Note: the PDK is modified. The flow below ran on IHP SG13G2 with a modified .lib file, in which the cells' delays, pin capacitances and power were randomly rescaled. The results are therefore not those of the original IHP SG13G2. The other PDK files (.lef, .gds, wire RC) are unchanged.

==> config.mk <==
export PLATFORM = ihp-sg13g2
export DESIGN_NAME = pipeline_hazard_controller
export DESIGN_NICKNAME = d
export VERILOG_FILES = /design/src/rtl/pipeline_ctrl_pkg.sv /design/src/rtl/sat_counter.sv /design/src/rtl/pipeline_hazard_controller.sv
export SDC_FILE = /design/constraint.sdc
export NUM_CORES = 1
export LEC_CHECK = 0
export BUFFER_PORTS_ARGS = -buffer_cell sg13g2_buf_2
export CORE_ASPECT_RATIO = 1.5
export CORE_MARGIN = 25
export CORE_UTILIZATION = 47
export CTS_BUF_LIST = sg13g2_buf_8
export CTS_CLUSTER_DIAMETER = 150
export DETAILED_ROUTE_END_ITERATION = 10
export LIB_FILES = /design/modified/sg13g2_stdcell_typ_1p20V_25C.lib
export PLACE_DENSITY = 0.75
export REMOVE_ABC_BUFFERS = 1
export SYNTH_ARGS = -nofsm -noshare
export SYNTH_HDL_FRONTEND = slang
export SYNTH_SLANG_ARGS = --single-unit
==> constraint.sdc <==
create_clock -name Clock -period 2.36 [get_ports Clock]
set_input_delay 0.118 -clock Clock [delete_from_list [all_inputs] [get_ports Clock]]
set_output_delay 0.118 -clock Clock [all_outputs]
set_load 0.01 [all_outputs]
==> src/rtl/pipeline_ctrl_pkg.sv <==
// Shared definitions for the pipeline hazard controller: state encoding,
// instruction field positions and the load-use hazard test.
// Imported by the controller top; holds no logic of its own.
package pipeline_ctrl_pkg;

   typedef enum logic {
      RUN     = 1'b0,
      MEMWAIT = 1'b1
   } state_t;

   localparam int RS_HI = 25;
   localparam int RS_LO = 21;
   localparam int RT_HI = 20;
   localparam int RT_LO = 16;

   localparam logic [4:0] REG_ZERO = 5'd0;

   // rt is compared even for instructions that do not read it; a spurious
   // stall costs one cycle, a missed one corrupts data.
   function automatic logic load_use(input logic        mem_read,
                                     input logic [4:0]  write_reg,
                                     input logic [31:0] instr);
      logic [4:0] rs;
      logic [4:0] rt;
      rs = instr[RS_HI:RS_LO];
      rt = instr[RT_HI:RT_LO];
      return mem_read && (write_reg != REG_ZERO) &&
             ((write_reg == rs) || (write_reg == rt));
   endfunction

endpackage

==> src/rtl/sat_counter.sv <==
// Saturating up-counter for performance debug events.
// Latency: count reflects an increment one cycle after inc.
// No backpressure; holds at all-ones instead of wrapping.
module sat_counter #(
   parameter int WIDTH = 16
) (
   input  logic             Clock,
   input  logic             Reset,
   input  logic             inc,
   output logic [WIDTH-1:0] count
);

   // Count events, sticking at the maximum value once reached.
   always_ff @(posedge Clock) begin
      if (Reset) begin
         count <= '0;
      end else if (inc && (count != '1)) begin
         count <= count + WIDTH'(1);
      end
   end

endmodule

==> src/rtl/pipeline_hazard_controller.sv <==
// Stall/flush sequencer for load-use, taken-branch and multi-cycle memory hazards.
// Latency: control outputs are Mealy (same cycle); event counters lag one cycle.
// No backpressure; a memory wait freezes the whole pipe for MEM_LATENCY-1 cycles.
module pipeline_hazard_controller
   import pipeline_ctrl_pkg::*;
#(
   parameter int MEM_LATENCY = 1,
   parameter int CNT_W       = 16
) (
   input  logic             Clock,
   input  logic             Reset,
   input  logic [31:0]      Instr_ID,
   input  logic             MemRead_EX,
   input  logic [4:0]       WriteReg_EX,
   input  logic             BranchTaken,
   input  logic             MemStart,
   output logic             PCWrite,
   output logic             Stall_ID,
   output logic             PCSel_IFID,
   output logic             Bubble_EX,
   output logic             Freeze,
   output logic [CNT_W-1:0] StallCount,
   output logic [CNT_W-1:0] FlushCount
);

   // The entry cycle in RUN is already the first frozen cycle, so a
   // two-cycle memory needs no MEMWAIT residency at all.
   localparam logic       MEM_STALLS = (MEM_LATENCY > 1);
   localparam logic       HAS_WAIT   = (MEM_LATENCY > 2);
   localparam logic [3:0] WAIT_LOAD  = 4'(MEM_LATENCY - 1);

   state_t     state;
   logic [3:0] wait_cnt;
   logic       luh;
   logic       mem_go;

   // Opcode and immediate bits play no part in hazard detection.
   logic unused_instr_bits;
   assign unused_instr_bits = ^{Instr_ID[31:26], Instr_ID[15:0]};

   assign luh    = load_use(MemRead_EX, WriteReg_EX, Instr_ID);
   assign mem_go = MemStart && MEM_STALLS;

   // Output decode: reset clears IF/ID and ID/EX, then memory wait beats
   // load-use beats branch; a held ID stage always wins over a flush.
   always_comb begin
      PCWrite    = 1'b1;
      Stall_ID   = 1'b0;
      PCSel_IFID = 1'b0;
      Bubble_EX  = 1'b0;
      Freeze     = 1'b0;
      if (Reset) begin
         PCWrite    = 1'b0;
         PCSel_IFID = 1'b1;
         Bubble_EX  = 1'b1;
      end else if (state == MEMWAIT) begin
         PCWrite  = 1'b0;
         Stall_ID = 1'b1;
         Freeze   = 1'b1;
      end else if (mem_go) begin
         PCWrite  = 1'b0;
         Stall_ID = 1'b1;
         Freeze   = 1'b1;
      end else if (luh) begin
         PCWrite   = 1'b0;
         Stall_ID  = 1'b1;
         Bubble_EX = 1'b1;
      end else if (BranchTaken) begin
         PCSel_IFID = 1'b1;
      end
   end

   // Sequencer: the wait counter holds the frozen cycles left for this
   // access counting the entry cycle; leave once only that one remains.
   always_ff @(posedge Clock) begin
      if (Reset) begin
         state    <= RUN;
         wait_cnt <= 4'd0;
      end else begin
         case (state)
            RUN: begin
               if (mem_go) begin
                  wait_cnt <= WAIT_LOAD;
                  if (HAS_WAIT) begin
                     state <= MEMWAIT;
                  end
               end
            end
            MEMWAIT: begin
               wait_cnt <= wait_cnt - 4'd1;
               if (wait_cnt <= 4'd2) begin
                  state <= RUN;
               end
            end
            default: state <= RUN;
         endcase
      end
   end

   sat_counter #(.WIDTH(CNT_W)) u_stall_cnt (
      .Clock (Clock),
      .Reset (Reset),
      .inc   (~PCWrite),
      .count (StallCount)
   );

   sat_counter #(.WIDTH(CNT_W)) u_flush_cnt (
      .Clock (Clock),
      .Reset (Reset),
      .inc   (PCSel_IFID),
      .count (FlushCount)
   );

endmodule

==> ihp-sg13g2_excerpts/config.mk <==
# Excerpt of ihp-sg13g2/config.mk
# The design's config.mk overrides what is set with ?=.
export DONT_USE_CELLS += \
sg13g2_lgcp_1 \
sg13g2_sighold \
sg13g2_slgcp_1 \
sg13g2_dfrbp_2
export IO_PLACER_V ?= Metal2
export IO_PLACER_H ?= Metal3
export MIN_ROUTING_LAYER    ?= Metal2
export MAX_ROUTING_LAYER    ?= Metal5
==> ihp-sg13g2_excerpts/tech.lef <==
# Excerpt of ihp-sg13g2/lef/sg13g2_tech.lef
LAYER Metal1
  TYPE ROUTING ;
  DIRECTION HORIZONTAL ;
  PITCH 0.42 ;
  WIDTH 0.16 ;
END Metal1
LAYER Metal2
  TYPE ROUTING ;
  DIRECTION VERTICAL ;
  PITCH 0.48 ;
  WIDTH 0.20 ;
END Metal2
LAYER Metal3
  TYPE ROUTING ;
  DIRECTION HORIZONTAL ;
  PITCH 0.42 ;
  WIDTH 0.20 ;
END Metal3
LAYER Metal4
  TYPE ROUTING ;
  DIRECTION VERTICAL ;
  PITCH 0.48 ;
  WIDTH 0.20 ;
END Metal4
LAYER Metal5
  TYPE ROUTING ;
  DIRECTION HORIZONTAL ;
  PITCH 0.42 ;
  WIDTH 0.20 ;
END Metal5
# Excerpt of ihp-sg13g2/lef/sg13g2_stdcell.lef
SITE CoreSite
  CLASS CORE ;
  SIZE 0.48 BY 3.78 ;
END CoreSite
==> ihp-sg13g2_excerpts/setRC.tcl <==
# Excerpt of ihp-sg13g2/setRC.tcl
# kohm/um and pF/um, for estimates until the routed wires are extracted.
set_layer_rc -layer Metal2 -resistance 2.53519E-03 -capacitance 1.69121E-04
set_layer_rc -layer Metal3 -resistance 1.54329E-03 -capacitance 1.82832E-04
set_layer_rc -layer Metal4 -resistance 6.31424E-04 -capacitance 1.66454E-04
set_layer_rc -layer Metal5 -resistance 6.84051E-04 -capacitance 8.57431E-05
set_wire_rc -signal -resistance 2.07259E-03 -capacitance 1.73072E-04
set_wire_rc -clock -resistance 2.48603E-03 -capacitance 1.44812E-04
==> ihp-sg13g2_excerpts/modified/cells.lib <==
/* modified .lib (not the original values) */
/* Excerpt of the modified library that the flow read. It holds, for a selection of cell families,
   the type with the most total area after synthesis of run 1. Some cells of the worst setup path
   after layout of run 1 are included. Delay tables are given for some arcs of that path, cut to the
   rows and columns near its slews and loads. The other tables are samples, cut to their first index
   points. Other cells, attributes and tables are omitted. */
/* /design/modified/sg13g2_stdcell_typ_1p20V_25C.lib (modified) */
library (sg13g2_stdcell_typ_1p20V_25C) {
  delay_model : table_lookup;
  capacitive_load_unit (1,pf);
  leakage_power_unit : "1pW";
  time_unit : "1ns";
  voltage_unit : "1V";
  input_threshold_pct_fall : 50;
  input_threshold_pct_rise : 50;
  nom_voltage : 1.2;
  output_threshold_pct_fall : 50;
  output_threshold_pct_rise : 50;
  slew_lower_threshold_pct_fall : 20;
  slew_lower_threshold_pct_rise : 20;
  slew_upper_threshold_pct_fall : 80;
  slew_upper_threshold_pct_rise : 80;
  power_lut_template (POWER_7x7ds1) {
    variable_1 : input_transition_time;
    variable_2 : total_output_net_capacitance;
  }
  lu_table_template (TIMING_DELAY_7x7ds1) {
    variable_1 : input_net_transition;
    variable_2 : total_output_net_capacitance;
  }
  power_lut_template (passive_POWER_7x1ds1) {
    variable_1 : input_transition_time;
  }
  cell (sg13g2_a21oi_1) {
    area : 9.072;
    cell_leakage_power : 82.4234;
    pin (Y) {
      direction : "output";
      function : "!((A1*A2)+B1)";
      timing () {
        related_pin : "A2";
        timing_sense : negative_unate;
        timing_type : combinational;
        cell_fall (TIMING_DELAY_7x7ds1) {
          index_1 ("0.0186, 0.0966, 0.174");
          index_2 ("0.001, 0.0234");
          values ( \
            "0.0730231, 0.230866", \
            "0.121117, 0.293224", \
            "0.152731, 0.347231" \
          );
        }
      }
    }
    pin (A1) {
      direction : "input";
      capacitance : 0.00268239;
      rise_capacitance : 0.00265747;
      fall_capacitance : 0.00270731;
    }
    pin (A2) {
      direction : "input";
      capacitance : 0.00271405;
      rise_capacitance : 0.00275528;
      fall_capacitance : 0.00267281;
    }
    pin (B1) {
      direction : "input";
      capacitance : 0.00256168;
      rise_capacitance : 0.00262443;
      fall_capacitance : 0.00249893;
    }
  }
  cell (sg13g2_and2_2) {
    area : 10.8864;
    pin (X) {
      direction : "output";
      function : "(A*B)";
      timing () {
        related_pin : "B";
        timing_sense : positive_unate;
        timing_type : combinational;
        cell_rise (TIMING_DELAY_7x7ds1) {
          index_1 ("0.0966, 0.174, 0.3294");
          index_2 ("0.001, 0.0468");
          values ( \
            "0.233973, 0.38713", \
            "0.281986, 0.438565", \
            "0.354173, 0.517949" \
          );
        }
      }
    }
    pin (A) {
      direction : "input";
      capacitance : 0.00243709;
      rise_capacitance : 0.00244093;
      fall_capacitance : 0.00243324;
    }
    pin (B) {
      direction : "input";
      capacitance : 0.00245109;
      rise_capacitance : 0.00250695;
      fall_capacitance : 0.00239523;
    }
  }
  cell (sg13g2_and4_1) {
    area : 14.5152;
    cell_leakage_power : 132.161;
    pin (X) {
      direction : "output";
      function : "(A*B*C*D)";
      timing () {
        related_pin : "B";
        timing_sense : positive_unate;
        timing_type : combinational;
        cell_rise (TIMING_DELAY_7x7ds1) {
          index_1 ("0.0186, 0.0966, 0.174");
          index_2 ("0.001, 0.0234");
          values ( \
            "0.248787, 0.411054", \
            "0.30624, 0.469063", \
            "0.352092, 0.517764" \
          );
        }
      }
      timing () {
        related_pin : "D";
        timing_sense : positive_unate;
        timing_type : combinational;
        cell_rise (TIMING_DELAY_7x7ds1) {
          index_1 ("0.0186, 0.0966, 0.174");
          index_2 ("0.001, 0.0234, 0.039");
          values ( \
            "0.272355, 0.433904, 0.522682", \
            "0.326857, 0.489154, 0.577684", \
            "0.366887, 0.531223, 0.619731" \
          );
        }
      }
    }
    pin (A) {
      direction : "input";
      capacitance : 0.00227498;
      rise_capacitance : 0.00226214;
      fall_capacitance : 0.00228781;
    }
    pin (B) {
      direction : "input";
      capacitance : 0.00239596;
      rise_capacitance : 0.00242905;
      fall_capacitance : 0.00236286;
    }
    pin (C) {
      direction : "input";
      capacitance : 0.00239154;
      rise_capacitance : 0.00243357;
      fall_capacitance : 0.00234951;
    }
    pin (D) {
      direction : "input";
      capacitance : 0.00239918;
      rise_capacitance : 0.00245028;
      fall_capacitance : 0.00234808;
    }
  }
  cell (sg13g2_and4_2) {
    area : 16.3296;
    pin (X) {
      direction : "output";
      function : "(A*B*C*D)";
      timing () {
        related_pin : "A";
        timing_sense : positive_unate;
        timing_type : combinational;
        cell_rise (TIMING_DELAY_7x7ds1) {
          index_1 ("0.0966, 0.174");
          index_2 ("0.001, 0.0468");
          values ( \
            "0.339741, 0.534204", \
            "0.394912, 0.590868" \
          );
        }
      }
    }
    pin (A) {
      direction : "input";
      capacitance : 0.00227872;
      rise_capacitance : 0.00227035;
      fall_capacitance : 0.0022871;
    }
    pin (B) {
      direction : "input";
      capacitance : 0.00239288;
      rise_capacitance : 0.00243045;
      fall_capacitance : 0.00235531;
    }
    pin (C) {
      direction : "input";
      capacitance : 0.00239077;
      rise_capacitance : 0.00243724;
      fall_capacitance : 0.00234431;
    }
    pin (D) {
      direction : "input";
      capacitance : 0.00239722;
      rise_capacitance : 0.00245271;
      fall_capacitance : 0.00234172;
    }
  }
  cell (sg13g2_buf_1) {
    area : 7.2576;
    cell_leakage_power : 55.1585;
    pin (X) {
      direction : "output";
      function : "A";
      timing () {
        related_pin : "A";
        timing_sense : positive_unate;
        timing_type : combinational;
        cell_rise (TIMING_DELAY_7x7ds1) {
          index_1 ("0.0186, 0.0966");
          index_2 ("0.001, 0.0234, 0.039");
          values ( \
            "0.0849885, 0.197189, 0.271704", \
            "0.141886, 0.25518, 0.329816" \
          );
        }
      }
    }
    pin (A) {
      direction : "input";
      capacitance : 0.00215022;
      rise_capacitance : 0.00217809;
      fall_capacitance : 0.00212235;
    }
  }
  cell (sg13g2_dfrbpq_1) {
    area : 48.9888;
    cell_leakage_power : 464.57;
    pin (Q) {
      direction : "output";
      function : "IQ";
      timing () {
        related_pin : "CLK";
        timing_sense : non_unate;
        timing_type : rising_edge;
        cell_rise (TIMING_DELAY_7x7ds1) {
          index_1 ("0.0186, 0.0966");
          index_2 ("0.001, 0.0234, 0.039");
          values ( \
            "0.214147, 0.303532, 0.362875", \
            "0.26562, 0.355792, 0.415294" \
          );
        }
      }
    }
    pin (CLK) {
      direction : "input";
      capacitance : 0.00213265;
      rise_capacitance : 0.0022864;
      fall_capacitance : 0.00195328;
      internal_power () {
        rise_power (passive_POWER_7x1ds1) {
          index_1 ("0.0186, 0.0966");
          values ( \
            "0.0117096, 0.0113001" \
          );
        }
      }
    }
    pin (D) {
      direction : "input";
      capacitance : 0.00109311;
      rise_capacitance : 0.00108534;
      fall_capacitance : 0.00110088;
    }
    pin (RESET_B) {
      direction : "input";
      capacitance : 0.00391673;
      rise_capacitance : 0.00392437;
      fall_capacitance : 0.00391035;
    }
    ff (IQ,IQN) {
      clear : "RESET_B'";
      clocked_on : "CLK";
      next_state : "D";
    }
  }
  cell (sg13g2_inv_1) {
    area : 5.4432;
    cell_leakage_power : 46.6224;
    pin (Y) {
      direction : "output";
      function : "!(A)";
      timing () {
        related_pin : "A";
        timing_sense : negative_unate;
        timing_type : combinational;
        cell_rise (TIMING_DELAY_7x7ds1) {
          index_1 ("0.0186, 0.0966");
          index_2 ("0.001, 0.0234, 0.039");
          values ( \
            "0.0242663, 0.100178, 0.151202", \
            "0.0470034, 0.150307, 0.203364" \
          );
        }
      }
    }
    pin (A) {
      direction : "input";
      capacitance : 0.00306817;
      rise_capacitance : 0.00312354;
      fall_capacitance : 0.00301281;
    }
  }
  cell (sg13g2_mux2_1) {
    area : 18.144;
    cell_leakage_power : 165.047;
    pin (X) {
      direction : "output";
      function : "(!S*A0)+(S*A1)";
      timing () {
        related_pin : "A0";
        timing_sense : positive_unate;
        timing_type : combinational;
        cell_rise (TIMING_DELAY_7x7ds1) {
          index_1 ("0.0186, 0.0966, 0.174");
          index_2 ("0.001, 0.0234, 0.039");
          values ( \
            "0.100314, 0.189982, 0.246345", \
            "0.145406, 0.235497, 0.291982", \
            "0.176091, 0.267316, 0.323983" \
          );
        }
      }
      internal_power () {
        related_pin : "S";
        rise_power (POWER_7x7ds1) {
          index_1 ("0.0186, 0.0966");
          index_2 ("0.001, 0.0234");
          values ( \
            "0.00853216, 0.00888993", \
            "0.0084463, 0.00878593" \
          );
        }
      }
    }
    pin (A0) {
      direction : "input";
      capacitance : 0.00236347;
      rise_capacitance : 0.00239956;
      fall_capacitance : 0.00232737;
    }
    pin (A1) {
      direction : "input";
      capacitance : 0.00245192;
      rise_capacitance : 0.00248787;
      fall_capacitance : 0.00241597;
    }
    pin (S) {
      direction : "input";
      capacitance : 0.00429276;
      rise_capacitance : 0.0043321;
      fall_capacitance : 0.00425343;
    }
  }
  cell (sg13g2_nand4_1) {
    area : 10.8864;
    cell_leakage_power : 55.8588;
    pin (Y) {
      direction : "output";
      function : "!(A*B*C*D)";
      timing () {
        related_pin : "A";
        timing_sense : negative_unate;
        timing_type : combinational;
        cell_rise (TIMING_DELAY_7x7ds1) {
          index_1 ("0.0186, 0.0966");
          index_2 ("0.001, 0.0234, 0.039");
          values ( \
            "0.034068, 0.11344, 0.167486", \
            "0.0656566, 0.167498, 0.223175" \
          );
        }
      }
    }
    pin (A) {
      direction : "input";
      capacitance : 0.00246909;
      rise_capacitance : 0.00249612;
      fall_capacitance : 0.00244204;
    }
    pin (B) {
      direction : "input";
      capacitance : 0.00258889;
      rise_capacitance : 0.002672;
      fall_capacitance : 0.00250577;
    }
    pin (C) {
      direction : "input";
      capacitance : 0.002605;
      rise_capacitance : 0.00269904;
      fall_capacitance : 0.00251096;
    }
    pin (D) {
      direction : "input";
      capacitance : 0.00257943;
      rise_capacitance : 0.00268429;
      fall_capacitance : 0.00247458;
    }
  }
  cell (sg13g2_nor2_1) {
    area : 7.2576;
    cell_leakage_power : 34.8279;
    pin (Y) {
      direction : "output";
      function : "!(A+B)";
      internal_power () {
        related_pin : "B";
        rise_power (POWER_7x7ds1) {
          index_1 ("0.0186, 0.0966, 0.174");
          index_2 ("0.001, 0.0234");
          values ( \
            "0.00191086, 0.00226826", \
            "0.0018395, 0.00205158", \
            "0.00197131, 0.00203266" \
          );
        }
      }
    }
    pin (A) {
      direction : "input";
      capacitance : 0.00261498;
      rise_capacitance : 0.00259047;
      fall_capacitance : 0.00263949;
    }
    pin (B) {
      direction : "input";
      capacitance : 0.00251039;
      rise_capacitance : 0.00257378;
      fall_capacitance : 0.00244699;
    }
  }
  cell (sg13g2_nor3_2) {
    area : 16.3296;
    pin (Y) {
      direction : "output";
      function : "!(A+B+C)";
      timing () {
        related_pin : "B";
        timing_sense : negative_unate;
        timing_type : combinational;
        cell_rise (TIMING_DELAY_7x7ds1) {
          index_1 ("0.0966, 0.174, 0.3294");
          index_2 ("0.001, 0.0468");
          values ( \
            "0.130296, 0.435792", \
            "0.151555, 0.474025", \
            "0.177853, 0.547027" \
          );
        }
      }
    }
    pin (A) {
      direction : "input";
      capacitance : 0.00495333;
      rise_capacitance : 0.00489676;
      fall_capacitance : 0.0050099;
    }
    pin (B) {
      direction : "input";
      capacitance : 0.00494655;
      rise_capacitance : 0.00494513;
      fall_capacitance : 0.00494796;
    }
    pin (C) {
      direction : "input";
      capacitance : 0.00479179;
      rise_capacitance : 0.00493911;
      fall_capacitance : 0.00464446;
    }
  }
  cell (sg13g2_o21ai_1) {
    area : 9.072;
    cell_leakage_power : 63.32;
    pin (Y) {
      direction : "output";
      function : "!((A1+A2)*B1)";
      timing () {
        related_pin : "A1";
        timing_sense : negative_unate;
        timing_type : combinational;
        cell_rise (TIMING_DELAY_7x7ds1) {
          index_1 ("0.0186, 0.0966");
          index_2 ("0.001, 0.0234, 0.039");
          values ( \
            "0.0835519, 0.279534, 0.41373", \
            "0.119185, 0.32004, 0.45459" \
          );
        }
      }
    }
    pin (A1) {
      direction : "input";
      capacitance : 0.00380985;
      rise_capacitance : 0.00391452;
      fall_capacitance : 0.00370518;
    }
    pin (A2) {
      direction : "input";
      capacitance : 0.00377488;
      rise_capacitance : 0.00398612;
      fall_capacitance : 0.00356364;
    }
    pin (B1) {
      direction : "input";
      capacitance : 0.00362688;
      rise_capacitance : 0.00372857;
      fall_capacitance : 0.00352519;
    }
  }
  cell (sg13g2_or3_2) {
    area : 14.5152;
    cell_leakage_power : 158.458;
    pin (X) {
      direction : "output";
      function : "(A+B+C)";
      timing () {
        related_pin : "A";
        timing_sense : positive_unate;
        timing_type : combinational;
        cell_rise (TIMING_DELAY_7x7ds1) {
          index_1 ("0.0186, 0.0966, 0.174");
          index_2 ("0.001, 0.0468, 0.078");
          values ( \
            "0.152661, 0.303658, 0.393709", \
            "0.242402, 0.394848, 0.484638", \
            "0.306698, 0.463302, 0.552832" \
          );
        }
      }
    }
    pin (A) {
      direction : "input";
      capacitance : 0.00235298;
      rise_capacitance : 0.00236052;
      fall_capacitance : 0.00234542;
    }
    pin (B) {
      direction : "input";
      capacitance : 0.0022946;
      rise_capacitance : 0.00232626;
      fall_capacitance : 0.00226294;
    }
    pin (C) {
      direction : "input";
      capacitance : 0.00218101;
      rise_capacitance : 0.00227045;
      fall_capacitance : 0.00209156;
    }
  }
  cell (sg13g2_tiehi) {
    area : 7.2576;
    cell_leakage_power : 30.1944;
    pin (L_HI) {
      direction : "output";
      function : "1";
    }
  }
  cell (sg13g2_xor2_1) {
    area : 14.5152;
    cell_leakage_power : 94.2567;
    pin (X) {
      direction : "output";
      function : "(A^B)";
      timing () {
        related_pin : "A";
        timing_sense : non_unate;
        timing_type : combinational;
        cell_rise (TIMING_DELAY_7x7ds1) {
          index_1 ("0.0186, 0.0966, 0.174");
          index_2 ("0.001, 0.0234, 0.039");
          values ( \
            "0.104533, 0.339387, 0.500239", \
            "0.155464, 0.398305, 0.55968", \
            "0.186633, 0.447901, 0.610627" \
          );
        }
      }
    }
    pin (A) {
      direction : "input";
      capacitance : 0.00453876;
      rise_capacitance : 0.00459278;
      fall_capacitance : 0.00448474;
    }
    pin (B) {
      direction : "input";
      capacitance : 0.00405713;
      rise_capacitance : 0.00412125;
      fall_capacitance : 0.00399302;
    }
  }
}
Results with the modified .lib:
**After elaboration in Yosys (flattened, before gate mapping)**

Index checks and enable logic that the tools add are counted.

- Flip-flop bits (word level): 37
- Bits of input ports: 42
- Output and inout port bits: 37
- Word-level logic and storage cells: 37

- $add $sub $neg: 3
- Magnitude comparators: 1
- Equal/unequal tests: 4
- Mux-type cells: 16
- Bitwise logic cells: 2
- Reductions and logical operators: 7

Operator list:

| cell | count |
|---|---|
| adder 16 x 1 -> 16 bit, second input constant | 2 |
| != test 16 bit, second input constant | 2 |
| two-way mux 1 bit | 15 |
| == test 5 bit | 2 |
| nonzero test 5 bit | 1 |
| <= comparator 4 x 2 -> 1 bit, second input constant | 1 |
| logical AND 1 bit | 4 |
| two-way mux 4 bit | 1 |
| subtractor 4 x 1 -> 4 bit, second input constant | 1 |
| inverter 1 bit | 2 |
| OR reduction 2 bit | 1 |
| logical OR 1 bit | 1 |

**Longest topological paths before layout**

Gate-level depths: netlist of run 1.

- Depth after elaboration: 8
- Depth in mapped cells: 7

**Cells and area by module**

Synthesis of run 1 repeated with hierarchy kept, for this count alone.

- Cell total of the unflattened synthesis: 239
- Area, all modules: 3837.5 um2

Modules (own cells, without submodules):

| module | instances | cells each | area each (um2) |
|---|---|---|---|
| sat_counter | 2 | 96 | 1573.1 |
| pipeline_hazard_controller | 1 | 47 | 691.3 |

**Least setup slack after synthesis of run 1**

No wires, ideal clock.

- Path kind: register -> register
- Start point: register u_stall_cnt.count[2]
- End point: register u_stall_cnt.count[14]
- Setup time: 0.185 ns
- Arrival: 2.001 ns
- Path slack: 0.175 ns
- Cell stages (with the launch flop): 7
- Clock period less this slack: 2.185 ns
- Cell sequence: dfrbpq_1 -> and4_1 -> and4_2 -> and2_2 -> and4_1 -> a21oi_1 -> nor3_2

- Cells in the longest elaborated chain, start to end: 2
- Elaborated cells on any way between the ends: 3

RTL lines:

| element | RTL line | source |
|---|---|---|
| start: declaration | sat_counter.sv:10 | `output logic [WIDTH-1:0] count` |
| start signal: assignment | sat_counter.sv:18 | `count <= count + WIDTH'(1);` |
| branches (longest 2 deep; another with adder 16 x 1 -> 16 bit) | n/a |  |

Parallel ways; which one is timed is not known.
A chain may end at the register's enable or synchronous reset.

**Final worst setup path of run 1**

- Start point: register u_stall_cnt.count[1]
- End point: register u_stall_cnt.count[14]

Same word-level chain as after synthesis.

**Cells and area after synthesis of run 1, for the excerpt's cell types**

Cells by type:

| cell type | count | area (um2) |
|---|---|---|
| dfrbpq_1 | 37 | 1812.6 |
| mux2_1 | 15 | 272.2 |
| nor2_1 | 33 | 239.5 |
| xor2_1 | 11 | 159.7 |
| a21oi_1 | 17 | 154.2 |
| o21ai_1 | 17 | 154.2 |
| nand4_1 | 11 | 119.8 |
| or3_2 | 7 | 101.6 |
| inv_1 | 17 | 92.5 |
| and4_1 | 4 | 58.1 |
| buf_1 | 7 | 50.8 |
| nor3_2 | 3 | 49.0 |
| and4_2 | 1 | 16.3 |
| and2_2 | 1 | 10.9 |
| tiehi | 1 | 7.3 |
| types not in the excerpt (17) | 68 | 700.3 |
| total | 250 | 3998.9 |

**Worst setup path after layout of run 1, arc by arc**

Extracted parasitics: loads include the wires, and delays are computed at the effective capacitance, not at the whole load.

- Path kind: register -> register
- Clock arrival at the launching flip-flop: 0.3140 ns

Arcs:

| cell type | pins | transitions | input wire delay (ns) | input slew (ns) | fanout | load (pF) | arc delay (ns) |
|---|---|---|---|---|---|---|---|
| dfrbpq_1 | CLK->Q | rise->rise | 0.0000 | 0.0454 | 5 | 0.0197 | 0.3064 |
| and4_1 | B->X | rise->rise | 0.0004 | 0.1196 | 2 | 0.0086 | 0.3757 |
| and4_2 | A->X | rise->rise | 0.0001 | 0.1154 | 4 | 0.0180 | 0.4254 |
| and2_2 | B->X | rise->rise | 0.0002 | 0.1360 | 3 | 0.0098 | 0.2881 |
| and4_1 | D->X | rise->rise | 0.0001 | 0.0824 | 1 | 0.0036 | 0.3357 |
| a21oi_1 | A2->Y | rise->fall | 0.0000 | 0.0826 | 1 | 0.0055 | 0.1463 |
| nor3_2 | B->Y | fall->rise | 0.0000 | 0.1182 | 1 | 0.0027 | 0.1478 |

- Arrival: 2.3402 ns
- Required time: 2.4910 ns
- Path slack: 0.1507 ns

Results with the modified .lib:
==> run summary, run 1 <==
Final WS setup - 151 ps
Slew @ Worst Pin - 449 ps
FILL cells - 446
Via-per-instance ratio - 5.33
Initial core utilization - 49.0%
VDD IR max - 2.77 mV
DP HPWL - 6450 microns
Port Buf Inserts - 55
# rows - 29
CP Launch Type - flip-flop
All-layer global routing usage - 5.65%
Slew headroom - 82.1%
Yosys warnings - 1
CP Max Fanout - 5
Status - completed
Share of cells above drive strength 1 - 22.2%
Pre-CTS setup slack - 44.6 ps
Ports - 79
Root Driver - buf_8
Antenna Nets Post-Route - 0
Leading area contributor after synthesis - dfrbpq_1
Worst clock skew - 4.62 ps
Final Util - 62.4%
RePlAce Congestion - 0.513
Cell count after synthesis - 250
Total power - 1.54 mW
CP Capture Type - flip-flop
Number of global-route vias before repair - 1995
Cell total after placement - 354
Top Usage Layer GRT - Metal2
Dpl cell area - 0.00483 sq mm
Syn Area/Cell - 16.0 sq um
Critical Path Stages - 6
Initial DRC Count - 92
Synth area leaders - dfrbpq_1 (45%), mux2_1 (6.8%), nor2_1 (6.0%)
CP max stage delay - 430 ps
Die Wd - 125 microns
Largest net degree at the start of global routing - 9
Synthesized area - 0.00400 sq mm
Worst reg2reg setup slack - 150 ps
Period utilisation layout - 93.6%
Seq cells post-synth - 37
WL per Instance - 21.7 microns
Routed WL - 8040 microns
Worst-path clk slew - 50 ps
Initial antenna violation count - 0
Leakage - 119 nW
RSZ-0062 raised after global routing - no
Netlist cell types - 32
Routing usage on Metal2 - 16.1%
Synth-to-Final Area Change - 27.2%
Max-slew violation count - 0
Fin Setup TNS - 0 ps
Hold crit path type - in -> reg
Routed vias - 1972
CTS tree - done
FMAX - 0.453 GHz
Power Dens Cells - 302 mW/mm^2
Diode count - 0
Critical path, cell by cell - and4_1 > and4_2 > and2_2 > and4_1 > a21oi_1 > nor3_2
Final cell count without fillers - 370
Worst Path Arrival - 2340 ps
Max-fanout violation count - 0
CTS H-tree lvls - 3
Top-area cell type share of the netlist area - 45.3%
Clock Latency Late Sink - 320 ps
CP delay by family, top - simple AND/OR/NAND/NOR gates
Sequential element share of the synthesized area - 45.3%
Die height - 163 microns
Dominant synthesized flop cell - dfrbpq_1
Reg2Reg Depth - 6
Global-route wire length before repair - 12700 microns
1st-pass router iterations - 4
Num CTS Buffers - 9
Aggregate global routing overflow - 0
Worst reg2reg path endpoint - u_stall_cnt.count[14]
Drc violations - 0
Crit-path slowest cell - and4_2
Final Hold Vio Count - 0
Hold Startpoint - Reset
Max_cap viols - 0
Metal3 usage - 7.55%
Core area - 0.00816 sq mm
Final instance area - 0.00509 sq mm
CTS sink count - 37
Final setup violation count - 0
Most Frequent Cell on Critical Path - and4_1
Post-Route Hold Slack - 239 ps
Tapcells inserted - 0
Die area - 0.0204 sq mm
Hold endpoint - u_stall_cnt.count[6]
Hold Path Depth - 3
Reg-to-reg startpoint - u_stall_cnt.count[1]
Setup Crit Path Kind - reg -> reg
Minimum clock period - 2210 ps
Nets - 411
Metal4 usage - 0%
Clock buffer depth - 2
Crit path required time - 2490 ps
Worst path bufs/invs - 0
[worst reg2reg max path: cells and delay by family, from the launching register on]
kind            cells  stage delay (ps)
compound gates      1              150
flops               1              310
simple gates        5             1590
[state kept, by name, indices dropped and copies added (netlist names)]
register / flops
state: 1
u_flush_cnt.count: 16
u_stall_cnt.count: 16
wait_cnt: 4
[how the worst max path moves through the flow]
stage | start | endpoint | slack (ps)
floorplan | u_stall_cnt.count[2] | u_stall_cnt.count[14] | 140
global placement | WriteReg_EX[0] | u_flush_cnt.count[7] | 70
detailed placement | WriteReg_EX[0] | u_flush_cnt.count[7] | 40
CTS | u_stall_cnt.count[1] | u_stall_cnt.count[14] | 80
global route | WriteReg_EX[2] | Stall_ID | 20
finish | u_stall_cnt.count[1] | u_stall_cnt.count[14] | 150
[per-layer routing]
layer,part of all wire (%),wire length [microns]
Metal5,0,0
Metal4,3.4,277
Metal3,38,3070
Metal2,58,4690
[synth_stat cells, types with 2 or more instances]
cell,number
dfrbpq_1,37
nor2_1,33
a21oi_1,17
inv_1,17
o21ai_1,17
mux2_1,15
nor2b_1,15
nand3_1,12
nand4_1,11
xor2_1,11
buf_1,7
nor3_1,7
or3_2,7
nand2_1,6
a21o_1,4
and4_1,4
or2_1,4
and2_1,3
nor3_2,3
xnor2_1,3
and3_1,2
buf_8,2
nand2b_1,2
or3_1,2
or4_1,2
[cell usage in the layout, fill, tap and decap left out]
| cell type | netlist | routed |
|---|---|---|
| and4_1 | 4 | 4 |
| nand3_1 | 12 | 12 |
| inv_1 | 17 | 20 |
| or3_1 | 2 | 2 |
| xor2_1 | 11 | 11 |
| or2_1 | 4 | 4 |
| and3_1 | 2 | 2 |
| a22oi_1 | 1 | 1 |
| buf_1 | 7 | 22 |
| o21ai_1 | 17 | 17 |
| nor3_2 | 3 | 3 |
| nor2b_1 | 15 | 15 |
| nand2_1 | 6 | 6 |
| buf_2 | 1 | 60 |
| nor3_1 | 7 | 7 |
| mux2_1 | 15 | 15 |
| a21o_1 | 4 | 4 |
| nand2b_1 | 2 | 2 |
| dfrbpq_1 | 37 | 37 |
| and2_1 | 3 | 3 |
| and4_2 | 1 | 1 |
| and2_2 | 1 | 1 |
| nand4_1 | 11 | 11 |
| or4_1 | 2 | 2 |
| xnor2_1 | 3 | 3 |
| a21oi_1 | 17 | 17 |
| nor2_1 | 33 | 33 |
| nor4_1 | 1 | 1 |
| a21oi_2 | 1 | 1 |
| tiehi | 1 | 37 |
| or3_2 | 7 | 7 |
| buf_8 | 2 | 9 |
[layout make-up]
cell class | count | area [sq um] | area share, %
sequential | 37 | 1810 | 35.6
timing repair buffer | 82 | 704 | 13.8
clock buffer | 9 | 212 | 4.17
multi-input combinational | 185 | 1980 | 38.9
inverter | 17 | 92.5 | 1.82
clock inverter | 3 | 16.3 | 0.321
tie | 37 | 269 | 5.28
[cell families (layout without fill, tap and decap cells)]
| logic type | count (synthesis) | after routing | synth area share [%] |
|---|---|---|---|
| XOR/XNOR | 14 | 14 | 5.08 |
| AND/OR/NAND/NOR | 116 | 116 | 28.0 |
| flip-flops | 37 | 37 | 45.3 |
| AO/OA/AOI/OAI | 40 | 40 | 9.62 |
| buffers and inverters | 27 | 111 | 4.99 |
| other | 1 | 37 | 0.181 |
| multiplexers | 15 | 15 | 6.81 |
[what timing repair did]
action / 4_1_cts / 5_1_grt
hold buffers: 0 / 0
setup buffers: 0 / 4
endpoints found under the setup margin: 0 / 5
resized for setup: 0 / 1
[report_power, final]
group          total [mW]  internal, mW  switching [mW]
logic              0.0841        0.0417          0.0424
registers           0.904         0.901         0.00319
clock network       0.548         0.399           0.149
Note: power is estimated with default switching activity, not from simulation.
==> run 2: changes to the inputs <==
CORE_ASPECT_RATIO = unset   (was 1.5)
GPL_ROUTABILITY_DRIVEN = 0   (was unset)
Results with the modified .lib:
==> run 2 against run 1 <==
Compared with the run above:
- worst hold slack improved by 140 ps
- fmax fell by 0.30%
- total power rose by 0.15%
- critical path type unchanged
==> run summary, run 2 (synthesis gave the netlist of run 1 again) <==
Status - completed (unchanged)
RSZ-0062 raised after global routing - no (unchanged)
Fin Setup TNS - 0 ps (unchanged)
Worst-path clk slew - 50 ps (about the same)
Aggregate global routing overflow - 0 (unchanged)
Commonest non-fill, non-tap cell in the layout - buf_2 (unchanged)
All-layer global routing usage - 5.37% (was 5.65%)
Comb pwr share - 5.6% (was 5.5%)
Max_cap viols - 0 (unchanged)
DP HPWL - 6160 microns (was 6450 microns)
Slew @ Worst Pin - 403 ps (was 449 ps)
Routed WL - 7590 microns (was 8040 microns)
Ports - 79 (unchanged)
1st-pass router iterations - 4 (unchanged)
Worst Path Arrival - 2340 ps (about the same)
Root Driver - buf_8 (unchanged)
Max-fanout violation count - 0 (unchanged)
Via-per-instance ratio - 5.21 (was 5.33)
Switching portion of total power - 12.7% (about the same)
Register share of total power - 58.7% (was 58.8%)
VDD IR max - 2.02 mV (was 2.77 mV)
Hold crit path type - in -> reg (unchanged)
Crit path required time - 2490 ps (about the same)
Die area - 0.0202 sq mm (was 0.0204 sq mm)
Worst reg2reg setup slack - 140 ps (was 150 ps)
CP Capture Type - flip-flop (unchanged)
Final Hold Vio Count - 0 (unchanged)
Pint - 1.34 mW (about the same)
Worst clock skew - 2.24 ps (was 4.62 ps)
Clock Latency Late Sink - 310 ps (was 320 ps)
Slew headroom - 83.9% (was 82.1%)
Period utilisation layout - 93.9% (was 93.6%)
Tapcells inserted - 0 (unchanged)
Largest net degree at the start of global routing - 9 (unchanged)
Initial DRC Count - 73 (was 92)
Synth-to-Final Area Change - 27.4% (was 27.2%)
Antenna Nets Post-Route - 0 (unchanged)
CP max stage delay - 460 ps (was 430 ps)
Most Frequent Cell on Critical Path - and4_1 (unchanged)
Critical path, cell by cell - and4_1 > and4_2 > and2_2 > and4_1 > a21oi_1 > nor3_2 (unchanged)
Crit-path slowest cell - and4_2 (unchanged)
Final setup violation count - 0 (unchanged)
Initial antenna violation count - 0 (unchanged)
PostCTS Resize Cnt - 0 (unchanged)
CP Launch Type - flip-flop (unchanged)
FILL cells - 467 (was 446)
# rows - 24 (was 29)
Number of global-route vias before repair - 1954 (was 1995)
Drc violations - 0 (unchanged)
Routed vias - 1921 (was 1972)
WL per Instance - 20.6 microns (was 21.7 microns)
Minimum clock period - 2220 ps (was 2210 ps)
Biggest regs - u_flush_cnt.count (16), u_stall_cnt.count (16), wait_cnt (4) (unchanged)
Clock buffer depth - 2 (unchanged)
Sw Pwr - 195 uW (about the same)
Diode count - 0 (unchanged)
Die height - 142 microns (was 163 microns)
Commonest non-fill, non-tap cells in the layout - buf_2 (59), dfrbpq_1 (37), tiehi (37) (was buf_2 (60), dfrbpq_1 (37), tiehi (37))
CP Max Fanout - 3 (was 5)
Share of cells above drive strength 1 - 22.2% (about the same)
CTS H-tree lvls - 3 (unchanged)
Setup Crit Path Kind - reg -> reg (unchanged)
Clock network power share - 35.7% (about the same)
Core area - 0.00832 sq mm (was 0.00816 sq mm)
CTS tree - done (unchanged)
Die Wd - 142 microns (was 125 microns)
CTS sink count - 37 (unchanged)
Global-route wire length before repair - 12100 microns (was 12700 microns)
Total power - 1.54 mW (about the same)
Port Buf Inserts - 55 (unchanged)
Power Dens Cells - 302 mW/mm^2 (about the same)
Num CTS Buffers - 9 (unchanged)
Leakage - 124 nW (was 119 nW)
Initial core utilization - 48.1% (was 49.0%)
Max-slew violation count - 0 (unchanged)
FMAX - 0.451 GHz (was 0.453 GHz)
Nets - 410 (was 411)
[run 2: cell count changes in the layout (fill, tap and decap cells not counted), sizes merged]
| cell | delta |
|---|---|
| buf | -1 |
[run 2: area by class of cell]
cell class / instances / area (sq um) / area share [%]
flip-flops and latches: 37 / 1810 / 35.6
repair buffers: 81 / 711 / 14.0
clock inverters: 3 / 16.3 / 0.321
clock buffers: 9 / 212 / 4.17
tie cells: 37 / 269 / 5.27
multi-input cells: 185 / 1980 / 38.9
inverters: 17 / 92.5 / 1.82
[run 2: power groups by stage]
| stage | Clock (mW) | Combinational, mW | Sequential, mW |
|---|---|---|---|
| 6_report | 0.550 | 0.0856 | 0.904 |
| 2_1_floorplan | 0 | 0.0359 | 0.918 |
| 4_1_cts | 0.559 | 0.0856 | 0.903 |
| 3_3_place_gp | 0 | 0.0836 | 0.917 |
| 3_5_place_dp | 0 | 0.0852 | 0.917 |
| 5_1_grt | 0.586 | 0.0956 | 0.903 |
[run 2: timing repair]
| action | CTS | global route |
|---|---|---|
| setup endpoints to repair | 0 | 1 |
| hold buffers | 0 | 0 |
| setup buffers | 0 | 1 |
[run 2: through the flow]
step	instance area, sq um	instances	hold slack [ps]	util [%]	setup WS [ps]
final	5090	369	379	61.2	144
after global routing	5090	369	393	61.2	10.7
after detailed placement	4860	356	473	58.4	80.3
after floorplan	4150	276	192	-	136
after global placement	4860	356	451	58.4	112
after CTS	5090	368	368	61.1	141
[run 2: final timing paths]
| check | start | endpoint | depth (start not counted) |
|---|---|---|---|
| min reg2reg | u_flush_cnt.count[7] | u_flush_cnt.count[7] | 2 |
| max reg2reg | u_stall_cnt.count[3] | u_stall_cnt.count[14] | 6 |
| max | u_stall_cnt.count[3] | u_stall_cnt.count[14] | 6 |
| min | BranchTaken | u_flush_cnt.count[11] | 4 |
[run 2: worst max-delay path, delay by kind of cell (launching register included)]
kind             cells  cell delay (ps)
AND/OR/NAND/NOR      5             1610
flip-flops           1              260
AO/OA/AOI/OAI        1              160
[run 2: routing by layer]
layer | wire length [microns] | GRT usage (%) | up-vias
Metal1 | - | - | 1088
Metal2 | 4560 | 14.6 | 818
Metal3 | 2920 | 7.70 | 15
Metal4 | 106 | 0 | 0
Metal5 | 0 | 0 | -
==> run 3: changes to the inputs <==
CELL_PAD_IN_SITES_DETAIL_PLACEMENT = 1   (was unset)
CELL_PAD_IN_SITES_GLOBAL_PLACEMENT = 1   (was unset)
CORE_UTILIZATION = 41   (was 47)
PLACE_DENSITY = unset   (was 0.75)
PLACE_DENSITY_LB_ADDON = 0.1   (was unset)
Results with the modified .lib:
==> run 3 against run 2 <==
Compared with the run above:
- routed wire length increased by 15%
- final cell count unchanged
- total power increased by 0.88%
- largest power group unchanged
- sequential cell count unchanged
- register-to-register slack improved by 20 ps
- design area increased by 0.36%
- largest cell class unchanged
- die area increased by 9.4%
- critical endpoint unchanged
- count of clock-buffer cells in the layout unchanged
- combinational power increased by 4.8%
- utilization decreased by 6.0 points
- global-route usage increased by 0.21 points
==> run summary, run 3 (synthesis gave the netlist of run 1 again) <==
Pint - 1.35 mW (was 1.34 mW)
Ports - 79 (unchanged)
Crit path required time - 2490 ps (about the same)
Pre-CTS setup slack - -0.770 ps (was 80.3 ps)
Worst Path Arrival - 2330 ps (was 2340 ps)
Aggregate global routing overflow - 0 (unchanged)
CTS sink count - 37 (unchanged)
Comb pwr share - 5.8% (was 5.6%)
Final WS setup - 167 ps (was 144 ps)
Port Buf Inserts - 55 (unchanged)
Initial antenna violation count - 0 (unchanged)
Global-route wire length before repair - 13700 microns (was 12100 microns)
Setup Crit Path Kind - reg -> reg (unchanged)
Power Dens Cells - 304 mW/mm^2 (was 302 mW/mm^2)
Max-fanout violation count - 0 (unchanged)
Diode count - 0 (unchanged)
Root Driver - buf_8 (unchanged)
Clock buffer depth - 2 (unchanged)
All-layer global routing usage - 5.58% (was 5.37%)
Antenna Nets Post-Route - 0 (unchanged)
Worst clock skew - 4.08 ps (was 2.24 ps)
Final Hold Vio Count - 0 (unchanged)
Routed vias - 1952 (was 1921)
Die Wd - 149 microns (was 142 microns)
CP Launch Type - flip-flop (unchanged)
Largest net degree at the start of global routing - 9 (unchanged)
Max_cap viols - 0 (unchanged)
Leakage - 136 nW (was 124 nW)
RSZ-0062 raised after global routing - no (unchanged)
CTS tree - done (unchanged)
Final Util - 55.2% (was 61.2%)
CP Max Fanout - 4 (was 3)
Period utilisation layout - 92.9% (was 93.9%)
CP Capture Type - flip-flop (unchanged)
Fin Setup TNS - 0 ps (unchanged)
Final setup violation count - 0 (unchanged)
Post-Route Hold Slack - 255 ps (was 379 ps)
Num CTS Buffers - 9 (unchanged)
Tapcells inserted - 0 (unchanged)
Cell total after placement - 353 (was 356)
Switching portion of total power - 13.3% (was 12.7%)
VDD IR max - 3.11 mV (was 2.02 mV)
Commonest non-fill, non-tap cells in the layout - buf_2 (58), dfrbpq_1 (37), tiehi (37) (was buf_2 (59), dfrbpq_1 (37), tiehi (37))
1st-pass router iterations - 4 (unchanged)
Status - completed (unchanged)
Routed WL - 8730 microns (was 7590 microns)
Hold crit path type - in -> reg (unchanged)
Biggest regs - u_flush_cnt.count (16), u_stall_cnt.count (16), wait_cnt (4) (unchanged)
Clock Latency Late Sink - 320 ps (was 310 ps)
Core area - 0.00925 sq mm (was 0.00832 sq mm)
Die height - 149 microns (was 142 microns)
Die area - 0.0221 sq mm (was 0.0202 sq mm)
# rows - 25 (was 24)
Worst-path clk slew - 50 ps (about the same)
Initial core utilization - 43.2% (was 48.1%)
Final cell count without fillers - 369 (unchanged)
Slew headroom - 83.9% (about the same)
Nets - 410 (unchanged)
Max-slew violation count - 0 (unchanged)
DP HPWL - 6970 microns (was 6160 microns)
Minimum clock period - 2190 ps (was 2220 ps)
Via-per-instance ratio - 5.29 (was 5.21)
Initial DRC Count - 127 (was 73)
Clock network power share - 36.0% (was 35.7%)
Drc violations - 0 (unchanged)
Register share of total power - 58.2% (was 58.7%)
Sw Pwr - 206 uW (was 195 uW)
WL per Instance - 23.7 microns (was 20.6 microns)
Number of global-route vias before repair - 2057 (was 1954)
FMAX - 0.456 GHz (was 0.451 GHz)
CTS H-tree lvls - 3 (unchanged)
Synth-to-Final Area Change - 27.8% (was 27.4%)
Commonest non-fill, non-tap cell in the layout - buf_2 (unchanged)
Slew @ Worst Pin - 404 ps (was 403 ps)
Share of cells above drive strength 1 - 22.5% (was 22.2%)
==> run 3: worst paths after layout <==
kind,from,end,slack [ps],depth (start not counted)
worst max-delay path,u_stall_cnt.count[3],u_stall_cnt.count[14],170,6
worst min register to register,wait_cnt[0],wait_cnt[0],480,2
worst min-delay path,Reset,u_flush_cnt.count[15],260,3
worst max register to register,u_stall_cnt.count[3],u_stall_cnt.count[14],170,6
==> run 3: layout make-up <==
class / count / area (sq um)
tie: 37 / 269
sequential: 37 / 1810
clock buffer: 9 / 212
fill: 670 / 4140
inverter: 17 / 92.5
multi-input combinational: 185 / 1980
timing repair buffer: 81 / 726
clock inverter: 3 / 16.3
==> run 3: power groups by stage <==
stage | clock [mW] | combinational [mW] | sequential, mW
after floorplan | 0 | 0.0359 | 0.918
after global placement | 0 | 0.0850 | 0.917
after detailed placement | 0 | 0.0874 | 0.917
after CTS | 0.572 | 0.0876 | 0.903
after global routing | 0.604 | 0.100 | 0.902
final | 0.559 | 0.0897 | 0.903
==> run 3: per-layer routing <==
metal | track usage [%] | vias to the layer above | routed length (microns)
Metal3 | 7.85 | 30 | 3560
Metal1 | - | 1093 | -
Metal2 | 15.2 | 829 | 4990
Metal4 | 0.189 | 0 | 182
Metal5 | 0 | - | 0
==> run 3: metrics by stage <==
step,power [mW],instance area (sq um)
finish,1.55,5110
global route,1.61,5110
CTS,1.56,5060
detailed placement,1.00,4840
global placement,1.00,4840
floorplan,0.954,4150
==> run 3: worst max-delay path, stage by stage (launching register included) <==
cell      delay (ps)
dfrbpq_1         290
and4_1           370
and4_2           440
and2_2           270
and4_1           330
a21oi_1          150
nor3_2           150
==> run 3: what timing repair did <==
action,CTS,global route
endpoints found under the hold margin,0,0
setup buffers,0,4
hold buffers,0,0
gates resized for setup,0,3
endpoints found under the setup margin,0,8
